**config.mk**
```make
export PLATFORM = ihp-sg13g2
export DESIGN_NAME = dmem_port_arbiter
export DESIGN_NICKNAME = d
export VERILOG_FILES = /design/src/rtl/dmem_port_arbiter.sv
export SDC_FILE = /design/constraint.sdc
export NUM_CORES = 1
export LEC_CHECK = 0
export BUFFER_PORTS_ARGS = -buffer_cell sg13g2_buf_4
export CAP_MARGIN = 10
export CORE_UTILIZATION = 40
export DETAILED_ROUTE_END_ITERATION = 7
export PLACE_DENSITY = 0.75
export SLEW_MARGIN = 15
export SYNTH_ARGS = -nofsm -noshare
export SYNTH_HDL_FRONTEND = slang
export SYNTH_SLANG_ARGS = --single-unit
export TNS_END_PERCENT = 50
```
**constraint.sdc**
```tcl
create_clock -name clk -period 1.5 [get_ports clk]
set_input_delay 0 -clock clk [delete_from_list [all_inputs] [get_ports clk]]
set_output_delay 0 -clock clk [all_outputs]
set_load 0.01 [all_outputs]
```
**src/rtl/dmem_port_arbiter.sv**
```systemverilog
// dmem_port_arbiter: shares one data-memory port between fetch (IF) and load/store (DM) requesters.
// Define DMEM_ARB_RR_EN for round-robin on simultaneous requests; default is fixed DM-over-IF.
module dmem_port_arbiter #(
  parameter int ADDR_W  = 32,
  parameter int DATA_W  = 32,
  parameter int MEM_LAT = 1
) (
  input  logic                clk,
  input  logic                rst,
  input  logic                if_req,
  input  logic [ADDR_W-1:0]   if_addr,
  output logic                if_gnt,
  output logic                if_rvalid,
  output logic [DATA_W-1:0]   if_rdata,
  input  logic                dm_req,
  input  logic                dm_we,
  input  logic [ADDR_W-1:0]   dm_addr,
  input  logic [DATA_W-1:0]   dm_wdata,
  input  logic [DATA_W/8-1:0] dm_mask,
  output logic                dm_gnt,
  output logic                dm_rvalid,
  output logic [DATA_W-1:0]   dm_rdata,
  output logic                mem_en,
  output logic                mem_we,
  output logic [ADDR_W-1:0]   mem_addr,
  output logic [DATA_W-1:0]   mem_wdata,
  output logic [DATA_W/8-1:0] mem_mask,
  input  logic [DATA_W-1:0]   mem_rdata,
  output logic                busy
);
  typedef enum logic {IDLE, WAIT} state_t;
  state_t r_state, w_next;
  logic [2:0] r_cnt;
  logic r_owner, r_last_gnt;
  logic [DATA_W-1:0] r_if_rdata, r_dm_rdata;
  logic w_dm_win, w_grant, w_store, w_done;
  // owner and last_gnt encode 1 = DM, 0 = IF
`ifdef DMEM_ARB_RR_EN
  assign w_dm_win = dm_req & (~if_req | ~r_last_gnt);
`else
  assign w_dm_win = dm_req;
`endif
  assign w_grant = ~rst & (r_state == IDLE) & (if_req | dm_req);
  assign w_store = w_dm_win & dm_we;
  assign w_done  = ~rst & (r_state == WAIT) & (r_cnt <= 3'd1);
  always_ff @(posedge clk) begin
    if (rst) r_state <= IDLE;
    else     r_state <= w_next;
  end
  always_comb begin
    w_next = r_state;
    if (r_state == IDLE) w_next = (w_grant & ~w_store) ? WAIT : IDLE;
    else                 w_next = (r_cnt <= 3'd1) ? IDLE : WAIT;
  end
  always_ff @(posedge clk) begin
    if (rst) begin
      r_cnt      <= '0;
      r_owner    <= 1'b0;
      r_last_gnt <= 1'b0;
      r_if_rdata <= '0;
      r_dm_rdata <= '0;
    end else begin
      if (w_grant) r_last_gnt <= w_dm_win;
      if (w_grant & ~w_store) begin
        r_owner <= w_dm_win;
        r_cnt   <= 3'(MEM_LAT);
      end else if (r_state == WAIT) r_cnt <= r_cnt - 3'd1;
      if (w_done & ~r_owner) r_if_rdata <= mem_rdata;
      if (w_done & r_owner)  r_dm_rdata <= mem_rdata;
    end
  end
  // rdata follows memory on the pulse cycle, otherwise holds the last returned word
  always_comb begin
    if_gnt    = w_grant & ~w_dm_win;
    dm_gnt    = w_grant & w_dm_win;
    mem_en    = w_grant;
    mem_we    = w_grant & w_store;
    mem_addr  = w_grant ? (w_dm_win ? dm_addr : if_addr) : '0;
    mem_wdata = (w_grant & w_dm_win) ? dm_wdata : '0;
    mem_mask  = w_grant ? (w_dm_win ? dm_mask : '1) : '0;
    if_rvalid = w_done & ~r_owner;
    dm_rvalid = w_done & r_owner;
    if_rdata  = rst ? '0 : (if_rvalid ? mem_rdata : r_if_rdata);
    dm_rdata  = rst ? '0 : (dm_rvalid ? mem_rdata : r_dm_rdata);
    busy      = ~rst & (r_state != IDLE);
  end
endmodule

```
# Word level (Yosys, flattened, before mapping)
# Index checks and enable logic that the tools add are counted.
totals:
  register_bits: 69
  output_inout_bits: 139
  wordCells: 41
op_classes:
  add_sub_neg: 1
  magnitude_cmp: 1
  mux: 14
  n_bitwise: 17
  reduce_logical: 2
ops:
  columns: ["operator", "count"]
  rows:
  - ["two-way mux 32 bit", 7]
  - ["bitwise AND 1 bit", 11]
  - ["two-way mux 4 bit", 2]
  - ["two-way mux 1 bit", 5]
  - ["inverter 1 bit", 5]
  - ["<= comparator 3 x 1 -> 1 bit (second input constant)", 1]
  - ["subtractor 3 x 1 -> 3 bit (second input constant)", 1]
  - ["nonzero test 2 bit", 1]
  - ["OR reduction 2 bit", 1]
  - ["bitwise OR 1 bit", 1]

# Depth between registers and ports, before layout
# Gate-level depths: netlist of the first run.
logic_depth:
  word_depth: 6
  mapped_depth: 7
  mapped_depth_nobuf: 4

# Worst setup path after synthesis of the first run
# OpenSTA, ideal clock, no wires.
synth_path:
  path_kind: "reg2reg"
  start: "register r_state"
  end: "register r_if_rdata[25]"
  setup_time_ns: 0.132
  arrival_time_ns: 0.893
  required_time_ns: 1.368
  slack_ns: 0.475
  stages_incl_launch_ff: 7
  period_less_slack_ns: 1.025
  cell_sequence: "dfrbpq_1 > buf_8 > nor2b_2 > and3_1 > buf_8 > buf_16 > mux2_1"
synth_via:
  elab_chain_cells: 5
synth_rtl:
  columns: ["item", "line_no", "rtl"]
  rows:
  - ["start: declaration", "32", "state_t r_state, w_next;"]
  - ["start signal: assignment", "48", "else r_state <= w_next;"]
  - ["bitwise AND 1 bit", null, null]
  - ["via busy", "29", "output logic busy"]
  - ["bitwise AND 1 bit", "45", "assign w_done = ~rst & (r_state == WAIT) & (r_cnt <= 3'd1);"]
  - ["bitwise AND 1 bit", "68", "if (w_done & ~r_owner) r_if_rdata <= mem_rdata;"]
  - ["via if_rvalid", "13", "output logic if_rvalid,"]
  - ["two-way mux 32 bit (2 in a row)", null, null]
  - ["via if_rdata[25]", "14", "output logic [DATA_W-1:0] if_rdata,"]
  - ["end signal: assignment", "68", null]
  - ["end: declaration", "35", "logic [DATA_W-1:0] r_if_rdata, r_dm_rdata;"]
# The timed path passes the listed nets, and every way through them passes these cells.
# A chain may end at the register's enable or synchronous reset.

# Worst setup path after layout of the first run
layout_path:
  start: "input port rst"
  end: "output port if_rdata[0]"
layout_via:
  elab_chain_cells: 6
layout_rtl:
  columns: ["item", "line_no", "rtl"]
  rows:
  - ["start: declaration", "9", "input logic rst,"]
  - ["inverter 1 bit", "45", null]
  - ["bitwise AND 1 bit (2 in a row)", "45", null]
  - ["bitwise AND 1 bit", "81", "if_rvalid = w_done & ~r_owner;"]
  - ["two-way mux 32 bit", "83", "if_rdata = rst ? '0 : (if_rvalid ? mem_rdata : r_if_rdata);"]
  - ["two-way mux 32 bit (*)", "83", null]
  - ["end: declaration", "14", null]
# Every way passes the cells marked *; elsewhere a longest branch is shown, timed or not.

==> run summary, run 1 <==
outcome: finished with violations
violated checks: fanout limit
largest net degree at the start of global routing: 17
Cell Pwr Density: 384 mW/mm2
HP Class: input pin to flop
Initial DRC Count: 205
Design Area, Final: 0.0126 mm2
Critical Path Fanout Max: 8
IO Pins: 276
register area share after synthesis: 47.0%
Setup CP Type: input pin to output port
R2R setup slack: 0.44 ns
final estimated routing congestion in global placement: 0.670
routed vias/inst: 4.85
worst path required time: 1.50 ns
Final Setup Violations: 0
Seq. cell area: 0.00338 mm2
crit path launch: rst
YS warnings: 1
Worst IR Drop VDD: 0.00363 V
switch share: 18.2%
Metal4 Resource Use GR: 0.0481%
Placed Instances: 754
grt Metal3 use: 15.6%
Multi-input gate area: 0.00302 mm2
internal power: 3.94 mW
CP startpoint kind: input pin
post-route DRC violation count: 0
Nets: 956
TritonCTS clock tree: done
largest area contributor in the netlist: dfrbpq_1
total iterations of the first detailed-routing run: 4
Mapped Area: 0.00719 mm2
share of the synthesized area in the top cell type: 47.0%
Distinct cells, synth: 25
Min-Delay Endpoint: r_state
Cells after Synth: 405
Tcrit/Tclk final: 92.4%
Cell Area, Placed: 0.0114 mm2
clock sinks: 69
final std cells w/o fill: 828
clock skew: 0.00915 ns
TNS Setup: 0 ns
area delta synth->final: 74.7%
via count: 4016
Filler Cells Inserted: 800
sequential power share: 54.1%
GR Overflow Total: 0
Synth area leaders: dfrbpq_1 47%, mux2_1 16%, nor2b_1 9.1%, and2_1 4.5%, o21ai_1 4.5%
GR Util Metal2: 27.8%
Core ar.: 0.0177 mm2
CTS H-tree depth: 4
pins over their fanout limit: 1
clock latency on the worst-skew pair: 0.33 ns
flops & latches, synth: 69
Hold Crit Depth: 4
Clock transition at path regs: 0.03 ns
R2R cell count: 4
syn avg cell area: 17.7 um2
vias in the first global route: 4387
Psw: 0.878 mW
clock share of power: 28.3%
post-route antenna net violation count: 0
crit path time final: 1.39 ns
final hold viol count: 0
GRT Max-Usage Layer: Metal2
Leak: 450 nW
share of layout cells above drive strength 1: 37.8%
Initial Util: 40.7%
Min Hold Slack: 0.106 ns
Die W: 169 um
Worst-Margin Slew: 0.190 ns
Setup crit end kind: output port
Cell Rows: 35
DR WL Metal3: 9340 um
fmax: 721 MHz
All-Layer GR Usage: 10.5%
Metal4 WL: 347 um
initial antenna violation count: 0
hold wc startpoint: dm_req
R2R Path End: r_if_rdata[26]
routed len/inst: 26.9 um
Gate power share: 17.6%
max-slew violation count: 0
die area: 0.0286 mm2
first-pass GRT wire length: 32800 um
Longest Clk Path Bufs: 2
HPWL Detailed: 18500 um
CTS root buffer: buf_4
Post-Route WL: 22200 um
Tap Cells: 0
r2r startpoint: r_state
CP arrival: 1.39 ns
# diodes: 0
die height: 169 um
RSZ-0062 raised after global routing: false
Total Power: 4.82 mW
DRT Metal2 WL: 12500 um
MaxCap Viol Count: 0
Slew HR: 92.4%
CTS Buf Count: 17
# port buffers: 275
## worst max path at each step
stage	to	slack, ns	cells after the start
floorplan	r_if_rdata[25]	0.48	6
global placement	r_dm_rdata[0]	0.29	4
detailed placement	r_dm_rdata[24]	0.21	4
CTS	if_rdata[13]	0.004	5
global route	if_rdata[0]	0.003	9
finish	if_rdata[0]	0.11	9
## cells in the final DEF, fill, tap and decap left out, drive strengths merged, types with 2 or more instances in the layout
master,netlist,final
nor2b,73,73
nor3,2,2
buf,34,342
and2,36,36
dlygate4sd3,0,36
inv,37,48
nand3b,2,2
nand2b,4,4
a21o,4,4
o21ai,36,36
dfrbpq,69,69
nand3,33,33
nor2,5,5
tiehi,1,69
mux2,64,64
## power by group through the flow
stage | Combinational, mW | Sequential, mW | Clock (mW)
2_1_floorplan | 0.341 | 2.63 | 0
3_3_place_gp | 0.754 | 2.63 | 0
3_5_place_dp | 0.769 | 2.63 | 0
4_1_cts | 0.834 | 2.61 | 1.40
5_1_grt | 0.905 | 2.61 | 1.48
6_report | 0.846 | 2.61 | 1.37
## logic make-up after synthesis
group / Yosys count / synth area share [%]
and+or+nand+nor: 157 / 20.0
buffers and inverters: 71 / 10.9
DFF: 69 / 47.0
muxes: 64 / 16.2
AOI/OAI and AO/OA: 42 / 5.58
xor gates and xnor gates: 1 / 0.202
other: 1 / 0.101
## final cells by class
class | instances | area share [%]
inverters | 37 | 1.60
tie cells | 69 | 3.99
flip-flops and latches | 69 | 26.9
clock buffers | 17 | 3.12
multi-input cells | 264 | 24.0
clock inverters | 11 | 0.477
repair buffers | 361 | 39.8
## state kept, by name, indices dropped and copies added, names as in the netlist
name and count:
r_cnt 3, r_state 1, r_if_rdata 32, r_dm_rdata 32, r_owner 1
## cells in the mapped netlist (all sizes together)
cell type / number
nand3b: 2
inv: 37
nand3: 33
o21ai: 36
a221oi: 1
mux2: 64
dfrbpq: 69
and2: 36
a21o: 4
nor2: 5
nor3: 2
nand2b: 4
nor2b: 73
or3: 1
xor2: 1
tiehi: 1
a21oi: 1
buf: 34
and3: 1
## repair_timing
item,CTS,global route
resized for setup,4,9
setup buffers,2,8
cloned,0,0
setup endpoints to repair,64,73
pin swaps,2,3
endpoints found under the hold margin,68,0
hold buffers,36,0
## per-stage QoR
stage / utilization (%) / worst slack, ns
2_1_floorplan: - / 0.475
3_5_place_dp: 64.5 / 0.210
3_3_place_gp: 64.5 / 0.292
6_report: 71.1 / 0.114
4_1_cts: 70.6 / 0.00421
5_1_grt: 71.1 / 0.00346
## worst max-delay path, stage by stage
cell           delay (ns)
dlygate4sd3_1        0.37
buf_4                0.12
buf_1                0.13
buf_1                0.16
buf_1                0.18
buf_2                0.16
nor2b_1              0.05
mux2_1               0.13
buf_4                0.09
## layer usage
layer   vias to the layer above  part of all wire, %
Metal3                       61                   42
Metal2                     1818                   56
Metal4                        3                  1.6
Metal5                        -                0.058
Metal1                     2134                    -
Note: power is estimated with default switching activity, not from simulation.
==> run 2: changes to the inputs <==
Settings changed: MAX_ROUTING_LAYER set to Metal4.
==> run summary, run 2 (synthesis gave the netlist of run 1 again) <==
Leak: 450 nW (unchanged)
Gate power share: 17.6% (about the same)
HP Class: input pin to flop (unchanged)
R2R cell count: 4 (unchanged)
DRT Metal2 WL: 12600 um (was 12500 um)
hold wc startpoint: dm_req (unchanged)
Nets: 956 (unchanged)
Metal4 WL: 219 um (was 347 um)
slowest CP cell: dlygate4sd3_1 (unchanged)
die area: 0.0286 mm2 (unchanged)
DR WL Metal3: 9410 um (was 9340 um)
via count: 4083 (was 4016)
Die W: 169 um (unchanged)
MaxCap Viol Count: 0 (unchanged)
TNS Setup: 0 ns (unchanged)
most frequent cells in the layout: 281 x buf_4, 72 x nor2b_1, 69 x tiehi, 68 x dfrbpq_1, 64 x mux2_1 (unchanged)
Slew HR: 92.6% (was 92.4%)
largest net degree at the start of global routing: 17 (unchanged)
commonest non-fill, non-tap cell in the layout: buf_4 (unchanged)
RSZ-0062 raised after global routing: false (unchanged)
Initial DRC Count: 218 (was 205)
Top cell by count, worst path: buf_1 (unchanged)
internal power: 3.94 mW (about the same)
max incr delay on CP: 0.37 ns (about the same)
Critical Path Fanout Max: 8 (unchanged)
Clock transition at path regs: 0.03 ns (about the same)
HPWL Detailed: 18500 um (unchanged)
outcome: finished with violations (unchanged)
Tap Cells: 0 (unchanged)
max-slew violation count: 0 (unchanged)
pins over their fanout limit: 1 (unchanged)
switch share: 18.3% (was 18.2%)
routed vias/inst: 4.93 (was 4.85)
CTS Buf Count: 17 (unchanged)
Worst IR Drop VDD: 0.00364 V (was 0.00363 V)
CP arrival: 1.38 ns (was 1.39 ns)
violated checks: fanout limit (unchanged)
CTS H-tree depth: 4 (unchanged)
Post-Route WL: 22200 um (about the same)
crit path time final: 1.38 ns (was 1.39 ns)
clock share of power: 28.3% (about the same)
Core Util, Final: 71.1% (unchanged)
clock sinks: 69 (unchanged)
Core ar.: 0.0177 mm2 (unchanged)
Psw: 0.880 mW (was 0.878 mW)
All-Layer GR Usage: 14.6% (was 10.5%)
clock skew: 0.00585 ns (was 0.00915 ns)
Cell Rows: 35 (unchanged)
r2r startpoint: r_state (unchanged)
Setup crit end kind: output port (unchanged)
initial antenna violation count: 0 (unchanged)
clock latency on the worst-skew pair: 0.33 ns (about the same)
Longest Clk Path Bufs: 2 (unchanged)
Tcrit/Tclk final: 91.9% (was 92.4%)
Buf/Inv on CP: 7 (unchanged)
biggest regs: r_dm_rdata (32), r_if_rdata (32), r_cnt (3) (unchanged)
Hold Crit Depth: 4 (unchanged)
GR Overflow Total: 0 (unchanged)
top sig layer: Metal4 (was Metal5)
Min-Delay Endpoint: r_state (unchanged)
total iterations of the first detailed-routing run: 5 (was 4)
Initial Util: 40.7% (unchanged)
die height: 169 um (unchanged)
R2R setup slack: 0.44 ns (about the same)
sequential power share: 54.1% (about the same)
worst path required time: 1.50 ns (about the same)
fmax: 726 MHz (was 721 MHz)
CP startpoint kind: input pin (unchanged)
post-route DRC violation count: 0 (unchanged)
share of layout cells above drive strength 1: 37.8% (unchanged)
delay-heaviest family, CP: buffers and inverters (unchanged)
Placement Setup Slack: 0.210 ns (unchanged)
Total Power: 4.82 mW (about the same)
vias in the first global route: 4407 (was 4387)
area delta synth->final: 74.7% (unchanged)
final hold viol count: 0 (unchanged)
worst setup margin: 0.122 ns (was 0.114 ns)
IO Pins: 276 (unchanged)
Cell Pwr Density: 384 mW/mm2 (about the same)
routed len/inst: 26.8 um (was 26.9 um)
TritonCTS clock tree: done (unchanged)
post-route antenna net violation count: 0 (unchanged)
crit-path cells: dlygate4sd3_1, buf_4, buf_1, buf_1, buf_1, buf_2, nor2b_1, mux2_1, buf_4 (unchanged)
# port buffers: 275 (unchanged)
R2R Path End: r_if_rdata[26] (unchanged)
final estimated routing congestion in global placement: 0.851 (was 0.670)
first-pass GRT wire length: 32900 um (was 32800 um)
Worst-Margin Slew: 0.187 ns (was 0.190 ns)
Final Setup Violations: 0 (unchanged)
CTS root buffer: buf_4 (unchanged)
# diodes: 0 (unchanged)
Setup CP Type: input pin to output port (unchanged)
## run 2: cell counts in the layout (fill, tap and decap cells not counted)
No cell type changed its count.
## run 2: final cells by class
cell class / instances / area [um2]
clock buffers: 17 / 392
flip-flops and latches: 69 / 3380
repair buffers: 361 / 5000
clock inverters: 11 / 59.9
multi-input cells: 264 / 3020
inverters: 37 / 201
fillers: 800 / 5100
tie cells: 69 / 501
## run 2: per-layer routing
layer	GRT usage [%]	vias to the layer above
Metal5	-	-
Metal4	0.0481	0
Metal3	15.6	59
Metal2	28.0	1889
Metal1	-	2135
## run 2: worst register-to-register path, stage delays in order, from the launching register on
cell and delay [ns]:
dfrbpq_2 0.22, nor2b_2 0.14, and3_2 0.21, buf_2 0.16
mux2_1 0.20
## run 2: stage by stage
step | instances | instance area [um2] | hold WS, ns
final | 828 | 12600 | 0.0988
after global routing | 828 | 12600 | 0.109
after CTS | 820 | 12500 | 0.0854
after detailed placement | 754 | 11400 | 0.193
after global placement | 754 | 11400 | 0.192
after floorplan | 473 | 7680 | 0.0707
## run 2: what timing repair did
item	CTS	global route
hold buffers	36	0
cloned	0	0
pin swaps	2	3
resized for setup	4	9
setup endpoints to repair	64	73
hold endpoints to repair	68	0
setup buffers	2	8
## run 2: worst max-delay path by stage
stage	end	depth (start not counted)	from
finish	if_rdata[0]	9	rst
global route	if_rdata[0]	9	rst
CTS	if_rdata[13]	5	r_state
floorplan	r_if_rdata[25]	6	r_state
global placement	r_dm_rdata[0]	4	r_state
detailed placement	r_dm_rdata[24]	4	r_state
## run 2: power groups by stage
stage                     clock [mW]  combinational [mW]  sequential [mW]
after floorplan                    0               0.341             2.63
after global placement             0               0.754             2.63
after detailed placement           0               0.769             2.63
after CTS                       1.40               0.834             2.61
after global routing            1.49               0.905             2.61
final                           1.37               0.847             2.61
==> run 3: changes to the inputs <==
Settings changed: CELL_PAD_IN_SITES_DETAIL_PLACEMENT set to 2, CELL_PAD_IN_SITES_GLOBAL_PLACEMENT set to 2, CORE_MARGIN set to 22, CORE_UTILIZATION 40 to 29, PLACE_DENSITY 0.75 to 0.89.
==> run summary, run 3 (synthesis gave the netlist of run 1 again) <==
die height: 201 um (was 169 um)
Worst-Margin Slew: 0.279 ns (was 0.187 ns)
Tcrit/Tclk final: 91.8% (was 91.9%)
Die W: 201 um (was 169 um)
HP Class: input pin to flop (unchanged)
Total Power: 5.78 mW (was 4.82 mW)
final std cells w/o fill: 827 (was 828)
CTS Buf Count: 17 (unchanged)
Core ar.: 0.0243 mm2 (was 0.0177 mm2)
clock latency on the worst-skew pair: 0.29 ns (was 0.33 ns)
All-Layer GR Usage: 13.9% (was 14.6%)
R2R cell count: 5 (was 4)
routed vias/inst: 4.98 (was 4.93)
GR Overflow Total: 0 (unchanged)
routed len/inst: 36.0 um (was 26.8 um)
vias in the first global route: 4884 (was 4407)
Placed Instances: 757 (was 754)
worst path required time: 1.50 ns (about the same)
Initial DRC Count: 131 (was 218)
Multi-input gate area: 0.00302 mm2 (about the same)
Nets: 955 (was 956)
DR WL Metal3: 14200 um (was 9410 um)
Setup CP Type: flop to output port (was input pin to output port)
share of layout cells above drive strength 1: 37.8% (about the same)
CP arrival: 1.38 ns (about the same)
Min-Delay Endpoint: r_cnt[2] (was r_state)
Cell Rows: 41 (was 35)
Cell Pwr Density: 449 mW/mm2 (was 384 mW/mm2)
Post-Route WL: 29800 um (was 22200 um)
Seq. cell area: 0.00338 mm2 (unchanged)
worst setup margin: 0.123 ns (was 0.122 ns)
Filler Cells Inserted: 1513 (was 800)
Slew HR: 88.9% (was 92.6%)
CTS root buffer: buf_8 (was buf_4)
Placement Setup Slack: 0.228 ns (was 0.210 ns)
fmax: 726 MHz (about the same)
total iterations of the first detailed-routing run: 4 (was 5)
hold wc startpoint: if_req (was dm_req)
post-route antenna net violation count: 0 (unchanged)
crit path time final: 1.38 ns (about the same)
post-route DRC violation count: 0 (unchanged)
initial antenna violation count: 0 (unchanged)
max-slew violation count: 0 (unchanged)
clock skew: 0.00405 ns (was 0.00585 ns)
Core Util, Final: 53.0% (was 71.1%)
final estimated routing congestion in global placement: 0.888 (was 0.851)
DRT Metal2 WL: 15200 um (was 12600 um)
violated checks: fanout limit (unchanged)
Initial Util: 29.5% (was 40.7%)
Clock transition at path regs: 0.03 ns (about the same)
most frequent cells in the layout: 275 x buf_4, 72 x nor2b_1, 69 x tiehi, 68 x dfrbpq_1, 64 x mux2_1 (was 281 x buf_4, 72 x nor2b_1, 69 x tiehi, 68 x dfrbpq_1, 64 x mux2_1)
Hold Crit Depth: 4 (unchanged)
commonest non-fill, non-tap cell in the layout: buf_4 (unchanged)
CP startpoint kind: flop (was input pin)
biggest regs: r_dm_rdata (32), r_if_rdata (32), r_cnt (3) (unchanged)
CTS H-tree depth: 4 (unchanged)
MaxCap Viol Count: 0 (unchanged)
TNS Setup: 0 ns (unchanged)
R2R Path End: r_dm_rdata[2] (was r_if_rdata[26])
Tap Cells: 0 (unchanged)
area delta synth->final: 79.3% (was 74.7%)
via count: 4117 (was 4083)
# port buffers: 275 (unchanged)
Longest Clk Path Bufs: 2 (unchanged)
largest net degree at the start of global routing: 17 (unchanged)
final hold viol count: 0 (unchanged)
TritonCTS clock tree: done (unchanged)
r2r startpoint: r_state (unchanged)
first-pass GRT wire length: 42900 um (was 32900 um)
Worst IR Drop VDD: 0.00604 V (was 0.00364 V)
Critical Path Fanout Max: 8 (unchanged)
Final Setup Violations: 0 (unchanged)
Metal4 WL: 364 um (was 219 um)
# diodes: 0 (unchanged)
Leak: 825 nW (was 450 nW)
R2R setup slack: 0.40 ns (was 0.44 ns)
Setup crit end kind: output port (unchanged)
clock sinks: 69 (unchanged)
HPWL Detailed: 24200 um (was 18500 um)
IO Pins: 276 (unchanged)
pins over their fanout limit: 1 (unchanged)
die area: 0.0406 mm2 (was 0.0286 mm2)
outcome: finished with violations (unchanged)
==> run 3: where the power goes <==
group	switching (mW)	internal (mW)	total, mW
registers	0.0180	2.60	2.61
logic	0.357	0.525	0.882
clock network	0.671	1.61	2.29
==> run 3: repair_timing <==
action                                  CTS  global route
endpoints found under the setup margin   43            74
pin swaps                                 2             3
endpoints found under the hold margin    64             0
resized for setup                         3             9
setup buffers                             5             3
hold buffers                             34             0
==> run 3: critical path, stage by stage (launching register included) <==
cell	delay (ns)
dfrbpq_2	0.22
nor2b_2	0.16
nand3_1	0.13
buf_1	0.13
buf_2	0.16
mux2_1	0.18
buf_4	0.11
==> run 3: worst max-delay path by stage <==
stage               startpoint             end  slack, ns
finish                 r_state     dm_rdata[2]       0.12
global route           r_state    dm_rdata[30]     -0.009
CTS                    r_state     if_rdata[4]      0.001
detailed placement     r_state     mem_mask[0]       0.23
global placement       r_state  r_if_rdata[19]       0.29
floorplan              r_state  r_if_rdata[25]       0.48
==> run 3: routing by layer <==
metal	share of wire (%)	track usage [%]
Metal2	51	23.6
Metal3	48	16.8
Metal4	1.2	0.335
Metal5	0	-
==> run 3: final cells by class <==
cell class | count | area share, %
repair buffers | 360 | 38.6
clock buffers | 17 | 5.82
flip-flops and latches | 69 | 26.2
inverters | 37 | 1.58
tie cells | 69 | 3.89
clock inverters | 11 | 0.465
multi-input cells | 264 | 23.4
==> run 3: metrics by stage <==
stage / hold slack, ns / cell area, um2
finish: 0.0440 / 12900
global placement: 0.193 / 11400
floorplan: 0.0707 / 7680
detailed placement: 0.194 / 11400
global route: 0.0448 / 12900
CTS: 0.0352 / 12800
